Note: the PDK is modified. The flow below ran on ASAP7 with modified .lib files, in which the cells' delays, pin capacitances and power were randomly rescaled. The results are therefore not those of the original ASAP7. The other PDK files (.lef, .gds, wire RC) are unchanged.

<file path="config.mk">
export PLATFORM = asap7
export DESIGN_NAME = aes_shiftrows_pipe_flat
export DESIGN_NICKNAME = d
export VERILOG_FILES = /design/src/rtl/aes_pkg.sv /design/src/rtl/aes_shiftrows_pipe_if.sv /design/src/rtl/aes_sr_permute.sv /design/src/rtl/aes_shiftrows_pipe.sv /design/src/flat_wrapper.sv
export SDC_FILE = /design/constraint.sdc
export NUM_CORES = 1
export LEC_CHECK = 0
export BUFFER_PORTS_ARGS = -buffer_cell BUFx3_ASAP7_75t_R
export CAP_MARGIN = 20
export CORE_MARGIN = 1
export CORE_UTILIZATION = 55
export CORNER = TC
export DETAILED_ROUTE_END_ITERATION = 7
export PLACE_DENSITY = 0.85
export SYNTH_ARGS = -nofsm -noshare
export SYNTH_HDL_FRONTEND = slang
export SYNTH_SLANG_ARGS = --single-unit
export TC_NLDM_LIB_FILES = /design/modified/asap7sc7p5t_AO_RVT_TT_nldm_211120.lib /design/modified/asap7sc7p5t_INVBUF_RVT_TT_nldm_220122.lib /design/modified/asap7sc7p5t_OA_RVT_TT_nldm_211120.lib /design/modified/asap7sc7p5t_SIMPLE_RVT_TT_nldm_211120.lib /design/modified/asap7sc7p5t_SEQ_RVT_TT_nldm_220123.lib
</file>
<file path="constraint.sdc">
# times in ps, capacitances in fF
create_clock -name clk -period 700 [get_ports clk]
set_input_delay 35 -clock clk [delete_from_list [all_inputs] [get_ports clk]]
set_output_delay 35 -clock clk [all_outputs]
set_load 5 [all_outputs]
</file>
<file path="src/rtl/aes_pkg.sv">
// Shared AES ShiftRows definitions: legal column counts, per-row rotation offsets,
// byte/row/column index helpers, per-block mode encoding and the skid FSM states.
package aes_pkg;

   localparam bit SR_FWD = 1'b0;
   localparam bit SR_INV = 1'b1;

   typedef enum logic [1:0] {
      SR_EMPTY,
      SR_ONE,
      SR_TWO
   } srState_e;

   function automatic bit nb_legal(input int nb);
      return (nb == 4) || (nb == 6) || (nb == 8);
   endfunction

   // 256-bit Rijndael blocks spread the upper two rows further apart than 128/192-bit ones.
   function automatic int shift_offset(input int nb, input int row);
      if (nb == 8) begin
         if (row == 2) return 3;
         if (row == 3) return 4;
      end
      return row;
   endfunction

   function automatic int byte_idx(input int row, input int col);
      return 4 * col + row;
   endfunction

   function automatic int row_of(input int k);
      return k % 4;
   endfunction

   function automatic int col_of(input int k);
      return k / 4;
   endfunction

endpackage

</file>
<file path="src/rtl/aes_shiftrows_pipe_if.sv">
// Handshake bundle for the ShiftRows stage: upstream block/tag/mode and downstream result.
// The stage itself connects through the slave modport, its environment through master.
interface aes_shiftrows_pipe_if #(
   parameter int NB    = 4,
   parameter int TAG_W = 4
);
   logic               in_valid;
   logic               in_ready;
   logic               in_inv;
   logic [TAG_W-1:0]   in_tag;
   logic [0:32*NB-1]   in_state;
   logic               out_valid;
   logic               out_ready;
   logic [TAG_W-1:0]   out_tag;
   logic [0:32*NB-1]   out_state;

   modport master (
      output in_valid, in_inv, in_tag, in_state, out_ready,
      input  in_ready, out_valid, out_tag, out_state
   );

   modport slave (
      input  in_valid, in_inv, in_tag, in_state, out_ready,
      output in_ready, out_valid, out_tag, out_state
   );
endinterface

</file>
<file path="src/rtl/aes_sr_permute.sv">
// Combinational ShiftRows byte permutation for NB columns.
// AES_SR_FWD_EN adds the forward rotation selected by inv_i; otherwise every block is inverse.
module aes_sr_permute
   import aes_pkg::*;
#(
   parameter int NB = 4
) (
   input  logic [0:32*NB-1] state_i,
   input  logic             inv_i,
   output logic [0:32*NB-1] state_o
);

   logic [0:32*NB-1] invState;
`ifdef AES_SR_FWD_EN
   logic [0:32*NB-1] fwdState;
`endif

   // Each output byte is pure wiring from one input byte of the same row.
   for (genvar k = 0; k < 4 * NB; k++) begin : g_byte
      localparam int R       = row_of(k);
      localparam int C       = col_of(k);
      localparam int S       = shift_offset(NB, R);
      localparam int INV_SRC = byte_idx(R, (C - S + NB) % NB);
      assign invState[8*k +: 8] = state_i[8*INV_SRC +: 8];
`ifdef AES_SR_FWD_EN
      localparam int FWD_SRC = byte_idx(R, (C + S) % NB);
      assign fwdState[8*k +: 8] = state_i[8*FWD_SRC +: 8];
`endif
   end

`ifdef AES_SR_FWD_EN
   assign state_o = (inv_i == SR_INV) ? invState : fwdState;
`else
   logic unusedInv;
   assign unusedInv = inv_i;
   assign state_o   = invState;
`endif

endmodule

</file>
<file path="src/rtl/aes_shiftrows_pipe.sv">
// Handshaked ShiftRows stage: input-side permutation, one output register plus a skid register.
// Define AES_SR_FWD_EN to build the forward path as well; default is inverse-only.
module aes_shiftrows_pipe
   import aes_pkg::*;
#(
   parameter int NB    = 4,
   parameter int TAG_W = 4
) (
   input logic                 clk,
   input logic                 rst,
   aes_shiftrows_pipe_if.slave bus
);

   if (!nb_legal(NB)) begin : g_badNb
      $error("aes_shiftrows_pipe: NB must be 4, 6 or 8");
   end
   if (TAG_W < 1) begin : g_badTag
      $error("aes_shiftrows_pipe: TAG_W must be at least 1");
   end

   srState_e         state_q, state_d;
   logic [0:32*NB-1] mainState_q, mainState_d, skidState_q, skidState_d;
   logic [TAG_W-1:0] mainTag_q, mainTag_d, skidTag_q, skidTag_d;
   logic [0:32*NB-1] permState;
   logic             inReady, outValid, accept, drain;
   logic             loadNew, loadSkid, moveSkid;

   aes_sr_permute #(.NB(NB)) u_permute (
      .state_i (bus.in_state),
      .inv_i   (bus.in_inv),
      .state_o (permState)
   );

   // Ready depends only on the state register, so out_ready never reaches in_ready.
   assign inReady       = (state_q != SR_TWO);
   assign outValid      = (state_q != SR_EMPTY);
   assign accept        = bus.in_valid && inReady;
   assign drain         = outValid && bus.out_ready;
   assign bus.in_ready  = inReady;
   assign bus.out_valid = outValid;
   assign bus.out_state = mainState_q;
   assign bus.out_tag   = mainTag_q;

   always_ff @(posedge clk or posedge rst) begin
      if (rst) state_q <= SR_EMPTY;
      else     state_q <= state_d;
   end

   always_comb begin
      state_d = state_q;
      case (state_q)
         SR_EMPTY: if (accept) state_d = SR_ONE;
         SR_ONE: begin
            if (accept && !drain)      state_d = SR_TWO;
            else if (!accept && drain) state_d = SR_EMPTY;
         end
         SR_TWO:   if (drain) state_d = SR_ONE;
         default:  state_d = SR_EMPTY;
      endcase
   end

   // A new block goes straight to main unless main is still waiting on the consumer.
   always_comb begin
      loadNew  = 1'b0;
      loadSkid = 1'b0;
      moveSkid = 1'b0;
      case (state_q)
         SR_EMPTY: loadNew = accept;
         SR_ONE: begin
            loadNew  = accept && drain;
            loadSkid = accept && !drain;
         end
         SR_TWO:   moveSkid = drain;
         default:  ;
      endcase
   end

   always_comb begin
      mainState_d = mainState_q;
      mainTag_d   = mainTag_q;
      skidState_d = skidState_q;
      skidTag_d   = skidTag_q;
      if (loadNew) begin
         mainState_d = permState;
         mainTag_d   = bus.in_tag;
      end else if (moveSkid) begin
         mainState_d = skidState_q;
         mainTag_d   = skidTag_q;
      end
      if (loadSkid) begin
         skidState_d = permState;
         skidTag_d   = bus.in_tag;
      end
   end

   always_ff @(posedge clk or posedge rst) begin
      if (rst) begin
         mainState_q <= '0;
         mainTag_q   <= '0;
         skidState_q <= '0;
         skidTag_q   <= '0;
      end else begin
         mainState_q <= mainState_d;
         mainTag_q   <= mainTag_d;
         skidState_q <= skidState_d;
         skidTag_q   <= skidTag_d;
      end
   end

endmodule
</file>
<file path="src/flat_wrapper.sv">
// flat-port wrapper written by rule: the top's interface ports become plain ports
module aes_shiftrows_pipe_flat import aes_pkg::*;
#(
   parameter int NB    = 4,
   parameter int TAG_W = 4
)
  (clk, rst, bus_in_valid, bus_in_inv, bus_in_tag, bus_in_state, bus_out_ready, bus_in_ready, bus_out_valid, bus_out_tag, bus_out_state);
  aes_shiftrows_pipe_if #(.NB(NB), .TAG_W(TAG_W)) bus_i ();
  input logic clk;
  input logic rst;
  input wire logic [$bits(bus_i.in_valid)-1:0] bus_in_valid;
  input wire logic [$bits(bus_i.in_inv)-1:0] bus_in_inv;
  input wire logic [$bits(bus_i.in_tag)-1:0] bus_in_tag;
  input wire logic [$bits(bus_i.in_state)-1:0] bus_in_state;
  input wire logic [$bits(bus_i.out_ready)-1:0] bus_out_ready;
  output wire logic [$bits(bus_i.in_ready)-1:0] bus_in_ready;
  output wire logic [$bits(bus_i.out_valid)-1:0] bus_out_valid;
  output wire logic [$bits(bus_i.out_tag)-1:0] bus_out_tag;
  output wire logic [$bits(bus_i.out_state)-1:0] bus_out_state;
  assign bus_i.in_valid = bus_in_valid;
  assign bus_i.in_inv = bus_in_inv;
  assign bus_i.in_tag = bus_in_tag;
  assign bus_i.in_state = bus_in_state;
  assign bus_i.out_ready = bus_out_ready;
  assign bus_in_ready = bus_i.in_ready;
  assign bus_out_valid = bus_i.out_valid;
  assign bus_out_tag = bus_i.out_tag;
  assign bus_out_state = bus_i.out_state;
  aes_shiftrows_pipe #(.NB(NB), .TAG_W(TAG_W)) u_core (.clk(clk), .rst(rst), .bus(bus_i));
endmodule
</file>
<file path="asap7_excerpts/config.mk">
# From asap7/config.mk (excerpt)
# The design's config.mk overrides what is set with ?=.
export DONT_USE_CELLS          = *x1p*_ASAP7* *xp*_ASAP7*
export DONT_USE_CELLS          += SDF* ICG*
export IO_PLACER_H             ?= M4
export IO_PLACER_V             ?= M5
export MIN_ROUTING_LAYER       ?= M2
export MIN_CLK_ROUTING_LAYER   ?= M4
export MAX_ROUTING_LAYER       ?= M7
</file>
<file path="asap7_excerpts/tech.lef">
# From asap7/lef/asap7_tech_1x_201209.lef (excerpt)
LAYER M1
  TYPE ROUTING ;
  DIRECTION VERTICAL ;
  PITCH 0.036 ;
  WIDTH 0.018 ;
END M1
LAYER M2
  TYPE ROUTING ;
  DIRECTION HORIZONTAL ;
  WIDTH 0.018 ;
  PITCH 0.045 0.036 ;
END M2
LAYER M3
  TYPE ROUTING ;
  DIRECTION VERTICAL ;
  PITCH 0.036 ;
  WIDTH 0.018 ;
END M3
LAYER M4
  TYPE ROUTING ;
  DIRECTION HORIZONTAL ;
  PITCH 0.048 ;
  WIDTH 0.024 ;
END M4
LAYER M5
  TYPE ROUTING ;
  DIRECTION VERTICAL ;
  PITCH 0.048 ;
  WIDTH 0.024 ;
END M5
LAYER M6
  TYPE ROUTING ;
  DIRECTION HORIZONTAL ;
  PITCH 0.064 ;
  WIDTH 0.032 ;
END M6
LAYER M7
  TYPE ROUTING ;
  DIRECTION VERTICAL ;
  PITCH 0.064 ;
  WIDTH 0.032 ;
  TYPE ROUTING ;
  DIRECTION VERTICAL ;
END M7
# From asap7/lef/asap7sc7p5t_28_R_1x_220121a.lef (excerpt)
SITE asap7sc7p5t
  CLASS CORE ;
  SIZE 0.054 BY 0.270 ;
END asap7sc7p5t
</file>
<file path="asap7_excerpts/setRC.tcl">
# From asap7/setRC.tcl (excerpt)
# kohm/um and fF/um, for estimates until the routed wires are extracted.
set_layer_rc -layer M2 -resistance 4.62311E-02 -capacitance 1.84542E-01
set_layer_rc -layer M3 -resistance 3.63251E-02 -capacitance 1.53955E-01
set_layer_rc -layer M4 -resistance 2.03083E-02 -capacitance 1.89434E-01
set_layer_rc -layer M5 -resistance 1.93005E-02 -capacitance 1.71593E-01
set_layer_rc -layer M6 -resistance 1.18619E-02 -capacitance 1.76146E-01
set_layer_rc -layer M7 -resistance 1.25311E-02 -capacitance 1.47030E-01
set_wire_rc -signal -resistance 3.23151E-02 -capacitance 1.73323E-01
set_wire_rc -clock -resistance 5.13971E-02 -capacitance 1.44549E-01
</file>
<file path="asap7_excerpts/modified/cells.lib">
/* modified .lib: these are not the original PDK's values */
/* Excerpt of the modified library that the flow read. Cells: for some kinds of gate, the type with
   the most instances after synthesis of the first run. It also covers part of the worst setup path
   after layout of the first run. Delay tables are given for some arcs of that path, cut to the rows
   and columns near its slews and loads. Further tables are examples, with their first few index
   points only. Units and nominal conditions, the same in each file, are given once. Other cells,
   attributes and tables are omitted. */
/* /design/modified/asap7sc7p5t_AO_RVT_TT_nldm_211120.lib (modified) */
library (asap7sc7p5t_AO_RVT_TT_nldm_211120) {
  delay_model : table_lookup;
  capacitive_load_unit (1,ff);
  leakage_power_unit : "1pW";
  time_unit : "1ps";
  voltage_unit : "1V";
  nom_voltage : 0.7;
  lu_table_template (delay_template_7x7_x1) {
    variable_1 : input_net_transition;
    variable_2 : total_output_net_capacitance;
  }
  power_lut_template (power_template_7x7_x1) {
    variable_1 : input_transition_time;
    variable_2 : total_output_net_capacitance;
  }
  cell (AO221x1_ASAP7_75t_R) {
    area : 0.1458;
    leakage_power () {
      value : 131.159;
    }
    pin (Y) {
      direction : output;
      function : "(A1 * A2) + (B1 * B2) + (C)";
      timing () {
        related_pin : "A1";
        timing_sense : positive_unate;
        timing_type : combinational;
        cell_rise (delay_template_7x7_x1) {
          index_1 ("5, 10");
          index_2 ("0.72, 1.44, 2.88");
          values ( \
            "27.6182, 31.7227, 38.7601", \
            "29.1723, 33.2731, 40.31" \
          );
        }
      }
      internal_power () {
        related_pin : "C";
        when : "(!A1 * !A2 * !B1 * !B2)";
        rise_power (power_template_7x7_x1) {
          index_1 ("5, 10, 20");
          index_2 ("0.72, 1.44, 2.88");
          values ( \
            "0.183195, 0.190561, 0.197476", \
            "0.178794, 0.185844, 0.193245", \
            "0.170232, 0.175238, 0.18089" \
          );
        }
      }
    }
    pin (A1) {
      direction : input;
      capacitance : 0.391685;
    }
    pin (A2) {
      direction : input;
      capacitance : 0.363213;
    }
    pin (B1) {
      direction : input;
      capacitance : 0.429804;
    }
    pin (B2) {
      direction : input;
      capacitance : 0.402512;
    }
    pin (C) {
      direction : input;
      capacitance : 0.399776;
    }
  }
}
/* /design/modified/asap7sc7p5t_INVBUF_RVT_TT_nldm_220122.lib (modified) */
library (asap7sc7p5t_INVBUF_RVT_TT_nldm_211120) {
  lu_table_template (delay_template_7x7_x1) {
    variable_1 : input_net_transition;
    variable_2 : total_output_net_capacitance;
  }
  cell (BUFx2_ASAP7_75t_R) {
    area : 0.0729;
    leakage_power () {
      value : 154.161;
    }
    pin (Y) {
      direction : output;
      function : "A";
    }
    pin (A) {
      direction : input;
      capacitance : 0.45948;
    }
  }
  cell (BUFx3_ASAP7_75t_R) {
    area : 0.08748;
    pin (Y) {
      direction : output;
      function : "A";
      timing () {
        related_pin : "A";
        timing_sense : positive_unate;
        timing_type : combinational;
        cell_rise (delay_template_7x7_x1) {
          index_1 ("20, 40, 80");
          index_2 ("5.76, 11.52, 23.04, 46.08, 92.16");
          values ( \
            "24.8041, 31.9803, 46.118, 74.217, 130.289", \
            "29.7431, 37.0098, 51.1324, 79.0972, 135.198", \
            "36.3935, 43.6657, 57.8146, 85.8436, 141.989" \
          );
        }
        cell_fall (delay_template_7x7_x1) {
          index_1 ("40, 80");
          index_2 ("23.04, 46.08, 92.16");
          values ( \
            "49.3869, 72.3896, 118.346", \
            "57.9683, 80.9803, 126.942" \
          );
        }
      }
    }
    pin (A) {
      direction : input;
      capacitance : 0.541447;
    }
  }
  cell (INVx1_ASAP7_75t_R) {
    area : 0.04374;
    leakage_power () {
      value : 71.6223;
    }
    pin (Y) {
      direction : output;
      function : "!A";
    }
    pin (A) {
      direction : input;
      capacitance : 0.471145;
    }
  }
  cell (INVx2_ASAP7_75t_R) {
    area : 0.05832;
    pin (Y) {
      direction : output;
      function : "!A";
      timing () {
        related_pin : "A";
        timing_sense : negative_unate;
        timing_type : combinational;
        cell_fall (delay_template_7x7_x1) {
          index_1 ("160, 320");
          index_2 ("5.76, 11.52, 23.04, 46.08");
          values ( \
            "29.9516, 43.3232, 63.2799, 92.6553", \
            "39.7344, 58.3363, 85.6476, 125.915" \
          );
        }
      }
    }
    pin (A) {
      direction : input;
      capacitance : 0.906536;
    }
  }
}
/* /design/modified/asap7sc7p5t_OA_RVT_TT_nldm_211120.lib (modified) */
library (asap7sc7p5t_OA_RVT_TT_nldm_211120) {
  lu_table_template (delay_template_7x7_x1) {
    variable_1 : input_net_transition;
    variable_2 : total_output_net_capacitance;
  }
  cell (OA21x2_ASAP7_75t_R) {
    area : 0.10206;
    leakage_power () {
      value : 172.487;
    }
    pin (Y) {
      direction : output;
      function : "(A1 * B) + (A2 * B)";
      timing () {
        related_pin : "A1";
        timing_sense : positive_unate;
        timing_type : combinational;
        cell_rise (delay_template_7x7_x1) {
          index_1 ("5, 10");
          index_2 ("1.44, 2.88, 5.76");
          values ( \
            "18.09, 21.2529, 26.7426", \
            "19.3944, 22.5551, 28.0381" \
          );
        }
      }
    }
    pin (A1) {
      direction : input;
      capacitance : 0.449294;
    }
    pin (A2) {
      direction : input;
      capacitance : 0.473762;
    }
    pin (B) {
      direction : input;
      capacitance : 0.46385;
    }
  }
}
/* /design/modified/asap7sc7p5t_SIMPLE_RVT_TT_nldm_211120.lib (modified) */
library (asap7sc7p5t_SIMPLE_RVT_TT_nldm_211120) {
  lu_table_template (delay_template_7x7_x1) {
    variable_1 : input_net_transition;
    variable_2 : total_output_net_capacitance;
  }
  power_lut_template (power_template_7x7_x1) {
    variable_1 : input_transition_time;
    variable_2 : total_output_net_capacitance;
  }
  cell (AND3x1_ASAP7_75t_R) {
    area : 0.08748;
    leakage_power () {
      value : 181.368;
    }
    pin (Y) {
      direction : output;
      function : "(A * B * C)";
      timing () {
        related_pin : "A";
        timing_sense : positive_unate;
        timing_type : combinational;
        cell_rise (delay_template_7x7_x1) {
          index_1 ("5, 10");
          index_2 ("0.72, 1.44");
          values ( \
            "23.2174, 27.2267", \
            "24.5909, 28.6504" \
          );
        }
      }
      internal_power () {
        related_pin : "C";
        rise_power (power_template_7x7_x1) {
          index_1 ("5, 10, 20");
          index_2 ("0.72, 1.44, 2.88");
          values ( \
            "0.148071, 0.15453, 0.161472", \
            "0.143202, 0.149365, 0.156349", \
            "0.136023, 0.141615, 0.145084" \
          );
        }
      }
    }
    pin (A) {
      direction : input;
      capacitance : 0.518984;
    }
    pin (B) {
      direction : input;
      capacitance : 0.486653;
    }
    pin (C) {
      direction : input;
      capacitance : 0.486015;
    }
  }
  cell (NAND2x1_ASAP7_75t_R) {
    area : 0.08748;
    leakage_power () {
      value : 118.606;
    }
    pin (Y) {
      direction : output;
      function : "(!A) + (!B)";
      timing () {
        related_pin : "A";
        timing_sense : negative_unate;
        timing_type : combinational;
        cell_rise (delay_template_7x7_x1) {
          index_1 ("80, 160, 320");
          index_2 ("0.72, 1.44, 2.88, 5.76");
          values ( \
            "27.1478, 32.4082, 40.8755, 54.2626", \
            "37.6029, 44.7821, 56.3291, 74.8541", \
            "53.4156, 62.8852, 78.664, 103.732" \
          );
        }
      }
    }
    pin (A) {
      direction : input;
      capacitance : 1.0595;
    }
    pin (B) {
      direction : input;
      capacitance : 1.05965;
    }
  }
  cell (NOR2x1_ASAP7_75t_R) {
    area : 0.08748;
    leakage_power () {
      value : 107.502;
    }
    pin (Y) {
      direction : output;
      function : "(!A * !B)";
      timing () {
        related_pin : "A";
        timing_sense : negative_unate;
        timing_type : combinational;
        cell_rise (delay_template_7x7_x1) {
          index_1 ("5, 10");
          index_2 ("0.72, 1.44, 2.88");
          values ( \
            "7.31197, 9.52236, 13.8769", \
            "8.49657, 10.7244, 15.1015" \
          );
        }
      }
    }
    pin (A) {
      direction : input;
      capacitance : 0.991346;
    }
    pin (B) {
      direction : input;
      capacitance : 1.00701;
    }
  }
  cell (OR3x1_ASAP7_75t_R) {
    area : 0.08748;
    leakage_power () {
      value : 186.706;
    }
    pin (Y) {
      direction : output;
      function : "(A) + (B) + (C)";
      timing () {
        related_pin : "A";
        timing_sense : positive_unate;
        timing_type : combinational;
        cell_rise (delay_template_7x7_x1) {
          index_1 ("5, 10");
          index_2 ("0.72, 1.44, 2.88");
          values ( \
            "10.3777, 12.7647, 17.3009", \
            "11.6847, 14.0672, 18.6106" \
          );
        }
      }
    }
    pin (A) {
      direction : input;
      capacitance : 0.496868;
    }
    pin (B) {
      direction : input;
      capacitance : 0.464572;
    }
    pin (C) {
      direction : input;
      capacitance : 0.464812;
    }
  }
  cell (TIEHIx1_ASAP7_75t_R) {
    area : 0.04374;
    leakage_power () {
      value : 0.84176;
    }
    pin (H) {
      direction : output;
      function : "1";
    }
  }
}
/* /design/modified/asap7sc7p5t_SEQ_RVT_TT_nldm_220123.lib (modified) */
library (asap7sc7p5t_SEQ_RVT_TT_nldm_220123) {
  lu_table_template (delay_template_7x7) {
    variable_1 : input_net_transition;
    variable_2 : total_output_net_capacitance;
  }
  power_lut_template (passive_power_template_7x1) {
    variable_1 : input_transition_time;
  }
  cell (DFFASRHQNx1_ASAP7_75t_R) {
    area : 0.37908;
    leakage_power () {
      value : 435.718;
    }
    pin (QN) {
      direction : output;
      function : "IQN";
      timing () {
        related_pin : "CLK";
        timing_sense : non_unate;
        timing_type : rising_edge;
        cell_rise (delay_template_7x7) {
          index_1 ("10, 20");
          index_2 ("0.72, 1.44");
          values ( \
            "49.3, 54.1219", \
            "52.4205, 57.2585" \
          );
        }
      }
    }
    pin (CLK) {
      direction : input;
      capacitance : 0.50456;
      internal_power () {
        when : "(!D * !RESETN * !SETN * !QN)";
        rise_power (passive_power_template_7x1) {
          index_1 ("5, 10, 20");
          values ( \
            "0.429893, 0.425214, 0.417357" \
          );
        }
      }
    }
    pin (D) {
      direction : input;
      capacitance : 0.61223;
    }
    pin (RESETN) {
      direction : input;
      capacitance : 0.806371;
    }
    pin (SETN) {
      direction : input;
      capacitance : 1.1766;
    }
    ff (IQN,IQNN) {
      clear : "!SETN";
      clocked_on : "CLK";
      next_state : "!D";
      preset : "!RESETN";
    }
  }
}
</file>
The following results are with the modified .lib, not the original.
# Use of the excerpt's cells after synthesis of the first run
synth_cells_by_type:
  columns: ["cell_type", "n", "total_area_um2"]
  rows:
  - ["DFFASRHQNx1", 266, 100.835]
  - ["INVx1", 266, 11.635]
  - ["AND3x1", 260, 22.745]
  - ["BUFx2", 145, 10.570]
  - ["OA21x2", 134, 13.676]
  - ["OR3x1", 132, 11.547]
  - ["AO221x1", 130, 18.954]
  - ["BUFx3", 104, 9.098]
  - ["NAND2x1", 7, 0.612]
  - ["NOR2x1", 1, 0.087]
  - ["TIEHIx1", 1, 0.044]
  - ["types not in the excerpt (12)", 25, 3.222]
  - ["all cells", 1471, 203.026]

# Worst setup path after layout of the first run, arc by arc
# With extracted wires. A load is pins plus wire; the timer also models wire resistance, so a delay can differ from the table's value at that load.
layout_launch:
  path_type: "register to output"
  launch_clock_arrival_ps: 86.0
layout_path_arcs:
  columns: ["cell_type", "arc", "edge_in_out", "wire_delay_in_ps", "input_slew_ps", "fanout", "load_cap_fF", "arc_delay_ps", "t_out_ps"]
  rows:
  - ["DFFASRHQNx1", "CLK -> QN", "rise -> rise", 0.0, 13.3, 2, 1.18, 53.4, 139.4]
  - ["BUFx3", "A -> Y", "rise -> rise", 0.1, 21.8, 77, 51.07, 58.6, 198.1]
  - ["INVx2", "A -> Y", "rise -> fall", 19.7, 170.1, 20, 16.80, 49.7, 267.6]
  - ["BUFx3", "A -> Y", "fall -> fall", 1.1, 74.4, 51, 40.29, 56.5, 325.2]
  - ["NAND2x1", "A -> Y", "fall -> rise", 26.8, 128.4, 2, 1.50, 40.3, 392.2]
  - ["BUFx3", "A -> Y", "rise -> rise", 0.1, 41.2, 1, 6.08, 29.6, 421.9]
layout_path_end:
  arrival_ps: 423.6
  required_time_ps: 665.0
  setup_slack_ps: 241.4

The following results are with the modified .lib, not the original.
==> results of run 1 <==
==> worst max path at each step <==
stage	startpoint	end	slack (ps)	depth (start not counted)
floorplan	rst	u_core.bus.out_state[0]$_DFFE_PP0P_	115	1
CTS	u_core.state_q[1]$_DFFE_PP0P_	bus_in_ready	254	5
global placement	u_core.state_q[1]$_DFFE_PP0P_	u_core.bus.out_state[91]$_DFFE_PP0P_	329	5
global route	u_core.state_q[1]$_DFFE_PP0P_	bus_in_ready	228	5
finish	u_core.state_q[1]$_DFFE_PP0P_	bus_in_ready	241	5
detailed placement	bus_in_valid	u_core.bus.out_state[42]$_DFFE_PP0P_	329	5
==> power by group through the flow <==
stage                     combinational (uW)  clock, uW  sequential (uW)
after floorplan                          772          0             1110
after CTS                                883        476             1100
after global routing                     920        494             1100
final                                    894        474             1100
after global placement                   840          0             1110
after detailed placement                 847          0             1110
==> registers in the layout (all words and copies together), names as in the netlist <==
signal and flops:
u_core.state_q 2, u_core.skidTag_q 4, u_core.bus.out_state 128, u_core.skidState_q 128, u_core.bus.out_tag 4
==> critical path, cell delays in order, from the launching register on <==
cell         delay, ps
DFFASRHQNx1         53
BUFx3               59
INVx2               50
BUFx3               57
NAND2x1             40
BUFx3               30
==> kinds of logic (layout without fill, tap and decap cells) <==
group	Yosys count	after routing	synth area share
DFF	266	266	0.497
buffers and inverters	527	909	0.163
AOI/OAI and AO/OA	274	274	0.167
and+or+nand+nor	403	403	0.174
other	1	266	0.000215
==> layout make-up <==
type                       instances  area share
clock inverter                    15     0.00369
multi-input combinational        677       0.273
inverter                         266      0.0462
clock buffer                      51      0.0327
tie                              266      0.0460
timing repair buffer             577       0.184
tap                              140      0.0161
sequential                       266       0.399
==> placed cells by master, fill, tap and decap left out, types with 2 or more instances in the layout <==
cell type and n:
BUFx8 36, BUFx3 280, OA21x2 134, OR3x1 132, AO32x1 2, TIEHIx1 266, BUFx6f 14, DFFASRHQNx1 266
NAND2x1 7, AO221x1 130, OAI21x1 3, BUFx4 5, AND3x1 260, INVx1 278, BUFx2 293
==> per-stage QoR <==
step	hold slack (ps)	util	instance area [sq um]	total power (uW)	instances
detailed placement	51.7	0.614	222	1960	1899
CTS	0.192	0.694	252	2460	2239
finish	-0.363	0.698	253	2470	2258
global placement	51.0	0.614	222	1950	1899
floorplan	40.0	-	215	1880	1736
global route	-1.67	0.698	253	2520	2258
==> routing by layer <==
metal | share of wire | wire length (um) | global-route usage
M6 | 0 | 0 | 0
M3 | 0.52 | 2610 | 0.287
M4 | 0.15 | 761 | 0.0371
M7 | 0 | 0 | 0
M2 | 0.28 | 1430 | 0.282
M5 | 0.046 | 230 | 0.0429
==> impl_metrics.json, run 1 <==
{
  "status": "finished with violations",
  "violations": "hold timing, slew limit",
  "first_global_vias": 15465,
  "fmax_ghz": 2.18,
  "timing.rr.start": "u_core.state_q[1]$_DFFE_PP0P_",
  "finClkSkew_ps": 4.91,
  "tightest_slew_ps": 335,
  "p_int_uw": 1860,
  "cts-root-buf": "BUFx4",
  "reg2reg_depth": 5,
  "cp_data_arrival_time_ps": 424,
  "ys_ff_latch": 266,
  "place_congestion": 0.542,
  "die_h_um": 21.2,
  "cts_tree": "built",
  "synth_cell_types": 23,
  "place_ws_ps": 329,
  "drtPass1Iterations": 4,
  "ir_worst_vdd_mv": 3.01,
  "wl_per_cell_um": 2.23,
  "regArea_sq_um": 101,
  "initial_core_util": 0.560,
  "rsz0062_at_grt": "no",
  "numCtsBuffers": 39,
  "cts_max_level": 2,
  "async_flop_share": 1.00,
  "fillers": 1519,
  "synth_cells": 1471,
  "drtAntennaViolNets": 0,
  "ys_seq_area_frac": 0.497,
  "synth.area.top_cells": "DFFASRHQNx1 (50%), AND3x1 (11%), AO221x1 (9.3%), OA21x2 (6.7%), INVx1 (5.7%)",
  "fin_setup_tns_ps": 0,
  "clkPwrFrac": 0.192,
  "die_w_um": 21.2,
  "setup-violations-final": 0,
  "p_comb_frac": 0.363,
  "core-area_sq_um": 362,
  "fin_nets": 2230,
  "viasPerCell": 7.31,
  "timing.rr.end": "u_core.bus.out_state[74]$_DFFE_PP0P_",
  "cp-end-kind": "output pin",
  "yosysTopAreaCell": "DFFASRHQNx1",
  "clk_path_buf_depth": 3,
  "reg2reg_slack_ps": 311,
  "hold_ws_ps": -0.363,
  "critical_path_class": "flip-flop to output pin",
  "synth_area_sq_um": 203,
  "power_density_nw_per_um2": 9750,
  "post_cts_resized": 0,
  "leakage_uw": 0.232,
  "num_io_pins": 271,
  "relSlewSlack": -0.0467,
  "drive_gt1_frac": 0.363,
  "wl_um": 5040,
  "startpoint_type": "flip-flop",
  "grt_max_degree": 134,
  "overflow": 0,
  "multi_input_area_sq_um": 69.1,
  "syn_area_per_cell_sq_um": 0.138,
  "die_area_sq_um": 450,
  "grt_pass1_wl_um": 7890,
  "clk_latency_ps": 86,
  "p_sw_uw": 608,
  "synthToLayoutAreaGrowth_pct": 24.6,
  "min_path_type": "input port to async pin",
  "io_buffer_count": 269,
  "cts_hold_buf": 274,
  "finalCriticalPeriod_ps": 459,
  "rows": 70,
  "diodes": 0,
  "hold_viol": 1,
  "max_cap_violations": 0,
  "setup_ws_ps": 241,
  "yosysWarnings": 1,
  "synth_commonest_cells": "DFFASRHQNx1 (266), INVx1 (266), AND3x1 (260), BUFx2 (145), OA21x2 (134)",
  "grt_use_total": 0.133,
  "num_vias": 16515,
  "switching_share": 0.246,
  "crit_fanout": 77,
  "ys.flop_type": "DFFASRHQNx1",
  "worstPathRequired_ps": 665,
  "drc": 0,
  "p_seq_frac": 0.445,
  "postCtsSetupRepairBufs": 0,
  "synth_top_area_share": 0.497,
  "drtIter0Drc": 715,
  "path_clk_slew_ps": 13,
  "cts.sinks": 266,
  "period_share": 0.655,
  "post-dp-hpwl_um": 2740,
  "slew_viol_final": 56
}
Power figures use the tool's default switching activity.
==> run 2: changes to the inputs <==
CORE_UTILIZATION = 52   (was 55)
PLACE_DENSITY = 0.84   (was 0.85)
clock period = 390 ps   (was 700 ps; I/O delays follow)
The following results are with the modified .lib, not the original.
==> impl_metrics.json, run 2 (synthesis gave the netlist of run 1 again) <==
{
  "status": "finished clean",
  "drtPass1Iterations": 5,
  "most-common-layout-cells": "BUFx2 (521), BUFx3 (285), INVx1 (281)",
  "gr-usage-m3": 0.294,
  "path_clk_slew_ps": 13,
  "relSlewSlack": 0.253,
  "core-area_sq_um": 383,
  "cpMaxStageDelayCell": "DFFASRHQNx1",
  "die_h_um": 21.8,
  "tightest_slew_ps": 239,
  "max_cap_violations": 0,
  "period_share": 0.862,
  "critical_path_class": "flip-flop to flip-flop",
  "startpoint_type": "flip-flop",
  "final_area_sq_um": 270,
  "numCtsBuffers": 38,
  "cts_max_level": 2,
  "clk_latency_ps": 87,
  "place_congestion": 0.551,
  "synthToLayoutAreaGrowth_pct": 33.2,
  "overflow": 0,
  "use_m4": 0.0311,
  "drc": 0,
  "drive_gt1_frac": 0.426,
  "grt_use_total": 0.133,
  "critPathMaxStageDelay_ps": 72,
  "path_cells": "OA211x2 -> AOI21x1 -> BUFx6f -> AO221x1",
  "die_area_sq_um": 473,
  "dpl_cell_area_sq_um": 224,
  "io_buffer_count": 269,
  "p_total_uw": 4450,
  "finalCriticalPeriod_ps": 336,
  "num_vias": 18002,
  "first_global_vias": 16328,
  "cts_tree": "built",
  "fin_setup_tns_ps": 0,
  "hold_depth": 5,
  "grt_max_degree": 91,
  "wl_um": 5660,
  "fillers": 1494,
  "cp-end-kind": "flip-flop",
  "timing.rr.start": "u_core.state_q[1]$_DFFE_PP0P_",
  "grt_pass1_wl_um": 8290,
  "initial_core_util": 0.530,
  "rows": 72,
  "cts.sinks": 266,
  "slew_viol_final": 0,
  "m2_usage": 0.282,
  "drtIter0Drc": 649,
  "min_to": "u_core.bus.out_state[15]$_DFFE_PP0P_",
  "post-dp-hpwl_um": 2940,
  "finClkSkew_ps": 5.92,
  "top_usage_layer": "M3",
  "die_w_um": 21.8,
  "drtAntennaViolNets": 0,
  "rsz0062_at_grt": "no",
  "ir_worst_vdd_mv": 5.05,
  "multi_input_area_sq_um": 69.1,
  "power_density_nw_per_um2": 16400,
  "timing.rr.end": "u_core.bus.out_state[79]$_DFFE_PP0P_",
  "regArea_sq_um": 101,
  "diodes": 0,
  "min_path_type": "input port to flip-flop",
  "reg2reg_depth": 4,
  "cts-root-buf": "BUFx4",
  "viasPerCell": 7.20,
  "crit_fanout": 90,
  "reg2reg_slack_ps": 54,
  "hp-start": "bus_in_state[16]",
  "fmax_ghz": 2.97,
  "cp_data_arrival_time_ps": 401,
  "clk_path_buf_depth": 3,
  "leakage_uw": 0.260,
  "final_common_cell": "BUFx2",
  "fin_nets": 2470,
  "num_io_pins": 271,
  "worstPathRequired_ps": 454,
  "hold_viol": 0,
  "wl_per_cell_um": 2.26,
  "setup-violations-final": 0
}
## run 2: area by class of cell
cell class / instances / share of cell area
Sequential cell: 266 / 0.373
Multi-Input combinational cell: 677 / 0.256
Timing Repair Buffer: 818 / 0.239
Inverter: 266 / 0.0433
Tie cell: 266 / 0.0430
Clock buffer: 45 / 0.0273
Tap cell: 144 / 0.0155
Clock inverter: 19 / 0.00329
## run 2: what timing repair did
action,CTS,global route
setup buffers,0,0
hold buffers,398,124
hold endpoints to repair,355,119
setup endpoints to repair,0,0
## run 2: layer usage
metal  part of all wire  wire, um  vias to the layer above
M7                    0         0                        -
M6                    0         0                        0
M5                0.046       258                        0
M4                 0.16       890                      284
M3                 0.53      2980                     2110
M2                 0.27      1530                     9310
M1                    -         -                     6298
## run 2: metrics by stage
| step | setup slack (ps) | util | std cells | hold slack (ps) |
|---|---|---|---|---|
| 2_1_floorplan | 103 | - | 1736 | 24.5 |
| 3_3_place_gp | 105 | 0.585 | 1915 | 35.5 |
| 3_5_place_dp | 99.5 | 0.585 | 1915 | 35.9 |
| 4_1_cts | 66.7 | 0.682 | 2377 | -36.1 |
| 5_1_grt | 54.7 | 0.706 | 2501 | -0.616 |
| 6_report | 53.6 | 0.706 | 2501 | 4.23 |
## run 2: critical path, delay by kind of cell, from the launching register on
kind | cells | cell delay [ps]
compound gates | 3 | 140
buf+inv | 1 | 29
flops | 1 | 72
## run 2: how the worst max path moves through the flow
stage | endpoint | slack [ps] | from | depth (start not counted)
2_1_floorplan | u_core.bus.out_state[0]$_DFFE_PP0P_ | 103 | rst | 1
3_3_place_gp | u_core.bus.out_state[55]$_DFFE_PP0P_ | 105 | u_core.state_q[0]$_DFFE_PP0P_ | 4
3_5_place_dp | u_core.bus.out_state[55]$_DFFE_PP0P_ | 100 | u_core.state_q[0]$_DFFE_PP0P_ | 4
4_1_cts | bus_in_ready | 67 | u_core.state_q[1]$_DFFE_PP0P_ | 4
5_1_grt | bus_in_ready | 55 | u_core.state_q[1]$_DFFE_PP0P_ | 4
6_report | u_core.bus.out_state[79]$_DFFE_PP0P_ | 54 | u_core.state_q[1]$_DFFE_PP0P_ | 4
## run 2: report_power, final
| group | internal, uW | total (uW) | leakage [uW] | switching, uW |
|---|---|---|---|---|
| logic | 938 | 1680 | 0.175 | 737 |
| registers | 1900 | 1980 | 0.0723 | 77.5 |
| clock network | 493 | 798 | 0.0121 | 305 |
==> run 3: changes to the inputs <==
CORE_ASPECT_RATIO = 1.2   (was unset)
CORE_UTILIZATION = 46   (was 52)
PLACE_DENSITY = 0.76   (was 0.84)
The following results are with the modified .lib, not the original.
==> impl_metrics.json, run 3 (synthesis gave the netlist of run 1 again) <==
{
  "diodes": 0,
  "synthToLayoutAreaGrowth_pct": 24.5,
  "critPathMaxStageDelay_ps": 57,
  "m2_usage": 0.242,
  "place_ws_ps": 97.1,
  "drive_gt1_frac": 0.357,
  "max_cap_violations": 0,
  "wl_um": 4920,
  "crit_fanout": 75,
  "crit_top_cell": "BUFx6f",
  "drtPass1Iterations": 5,
  "initial_core_util": 0.468,
  "tightest_slew_ps": 165,
  "most-common-layout-cells": "BUFx3 (283), BUFx2 (274), INVx1 (266), DFFASRHQNx1 (266), TIEHIx1 (266)",
  "min_path_type": "input port to flip-flop",
  "postCtsSetupRepairBufs": 0,
  "cp-end-kind": "flip-flop",
  "fillers": 2035,
  "rsz0062_at_grt": "no",
  "p_total_uw": 4370,
  "setup-violations-final": 0,
  "cts.sinks": 266,
  "leakage_uw": 0.234,
  "die_w_um": 21.2,
  "path_clk_slew_ps": 15,
  "cts-root-buf": "BUFx8",
  "slew_viol_final": 0,
  "die_area_sq_um": 530,
  "num_vias": 16196,
  "cpMaxStageDelayCell": "DFFASRHQNx1",
  "relSlewSlack": 0.484,
  "grt_use_total": 0.110,
  "top_usage_layer": "M3",
  "numCtsBuffers": 17,
  "finalCriticalPeriod_ps": 308,
  "cp_data_arrival_time_ps": 373,
  "clk_latency_ps": 75,
  "die_h_um": 25.0,
  "path_cells": "BUFx6f -> NAND2x1 -> NOR2x1 -> BUFx6f -> OA21x2",
  "final_common_cell": "BUFx3",
  "clk_path_buf_depth": 3,
  "gr-usage-m3": 0.243,
  "grt_max_degree": 78,
  "fmax_ghz": 3.24,
  "post-dp-hpwl_um": 2950,
  "core-area_sq_um": 434,
  "drtAntennaViolNets": 0,
  "fin_setup_tns_ps": 0,
  "status": "finished clean",
  "worstPathRequired_ps": 455,
  "wl_per_cell_um": 2.19,
  "power_density_nw_per_um2": 17300,
  "startpoint_type": "flip-flop",
  "cts_max_level": 1,
  "overflow": 0,
  "first_global_vias": 15396,
  "ir_worst_vdd_mv": 5.39,
  "rows": 84,
  "drtIter0Drc": 661,
  "grt_pass1_wl_um": 7730,
  "hold_viol": 0,
  "final_area_sq_um": 253,
  "viasPerCell": 7.21,
  "use_m4": 0.0226,
  "io_buffer_count": 269,
  "path_buf_inv": 2,
  "finClkSkew_ps": 5.81,
  "fin_nets": 2205,
  "dpl_cell_area_sq_um": 225,
  "drc": 0,
  "place_congestion": 0.547,
  "critPathTopFamily": "simple AND/OR/NAND/NOR gates",
  "critical_path_class": "flip-flop to flip-flop",
  "period_share": 0.791,
  "num_io_pins": 271,
  "cts_tree": "built",
  "fin_util": 0.583,
  "setup_ws_ps": 81.5
}
==> run 3: changes by cell type in the layout (fill, tap and decap cells not counted) <==
cell        delta
BUFx2        -247
BUFx8         -34
INVx1         -15
BUFx16f       +14
BUFx4          -5
BUFx6f         +4
BUFx24         +3
BUFx3          -2
CKINVDCx11     +1
INVx3          +1
INVx6          +1
==> run 3: layout make-up <==
cell class              count  area (sq um)  area share
repair buffers            574          47.2       0.187
clock inverters             7         0.802     0.00317
flip-flops and latches    266           101       0.399
inverters                 266          11.7      0.0463
clock buffers              22          6.62      0.0262
tie cells                 266          11.6      0.0460
well taps                 168          4.90      0.0194
multi-input cells         677          69.1       0.273
==> run 3: metal layers <==
| layer | wire length [um] | share of wire |
|---|---|---|
| M4 | 640 | 0.13 |
| M7 | 0 | 0 |
| M5 | 176 | 0.036 |
| M6 | 0 | 0 |
| M2 | 1560 | 0.32 |
| M3 | 2550 | 0.52 |
==> run 3: stage by stage <==
stage	instances	hold WS (ps)
floorplan	1736	24.5
global placement	1943	35.3
detailed placement	1943	36.5
CTS	2246	1.04
global route	2246	0.389
finish	2246	4.74
==> run 3: final timing paths <==
path,slack [ps],from,endpoint,cells after the start
min in group asynchronous,8,rst,u_core.bus.out_state[19]$_DFFE_PP0P_,5
min,5,bus_out_ready,u_core.state_q[1]$_DFFE_PP0P_,5
min reg2reg,60,u_core.skidState_q[35]$_DFFE_PP0P_,u_core.skidState_q[35]$_DFFE_PP0P_,2
max,82,u_core.state_q[1]$_DFFE_PP0P_,u_core.skidState_q[75]$_DFFE_PP0P_,5
max in group asynchronous,256,rst,u_core.bus.out_tag[1]$_DFFE_PP0P_,6
max reg2reg,82,u_core.state_q[1]$_DFFE_PP0P_,u_core.skidState_q[75]$_DFFE_PP0P_,5
==> run 3: where the power goes <==
part | switching, uW | leakage [uW] | internal [uW]
Clock | 304 | 0.0128 | 497
Sequential | 70.1 | 0.0723 | 1900
Combinational | 706 | 0.149 | 899
Total | 1080 | 0.234 | 3290
==> run 3: repair_timing <==
item / 4_1_cts / 5_1_grt
resized for setup: 0 / 0
hold buffers: 274 / 0
endpoints found under the hold margin: 349 / 0
==> run 3: tightest hold or removal path: cells and delay by family <==
kind,cells,cell delay [ps]
AOI/OAI and AO/OA,1,7
buffers and inverters,4,65
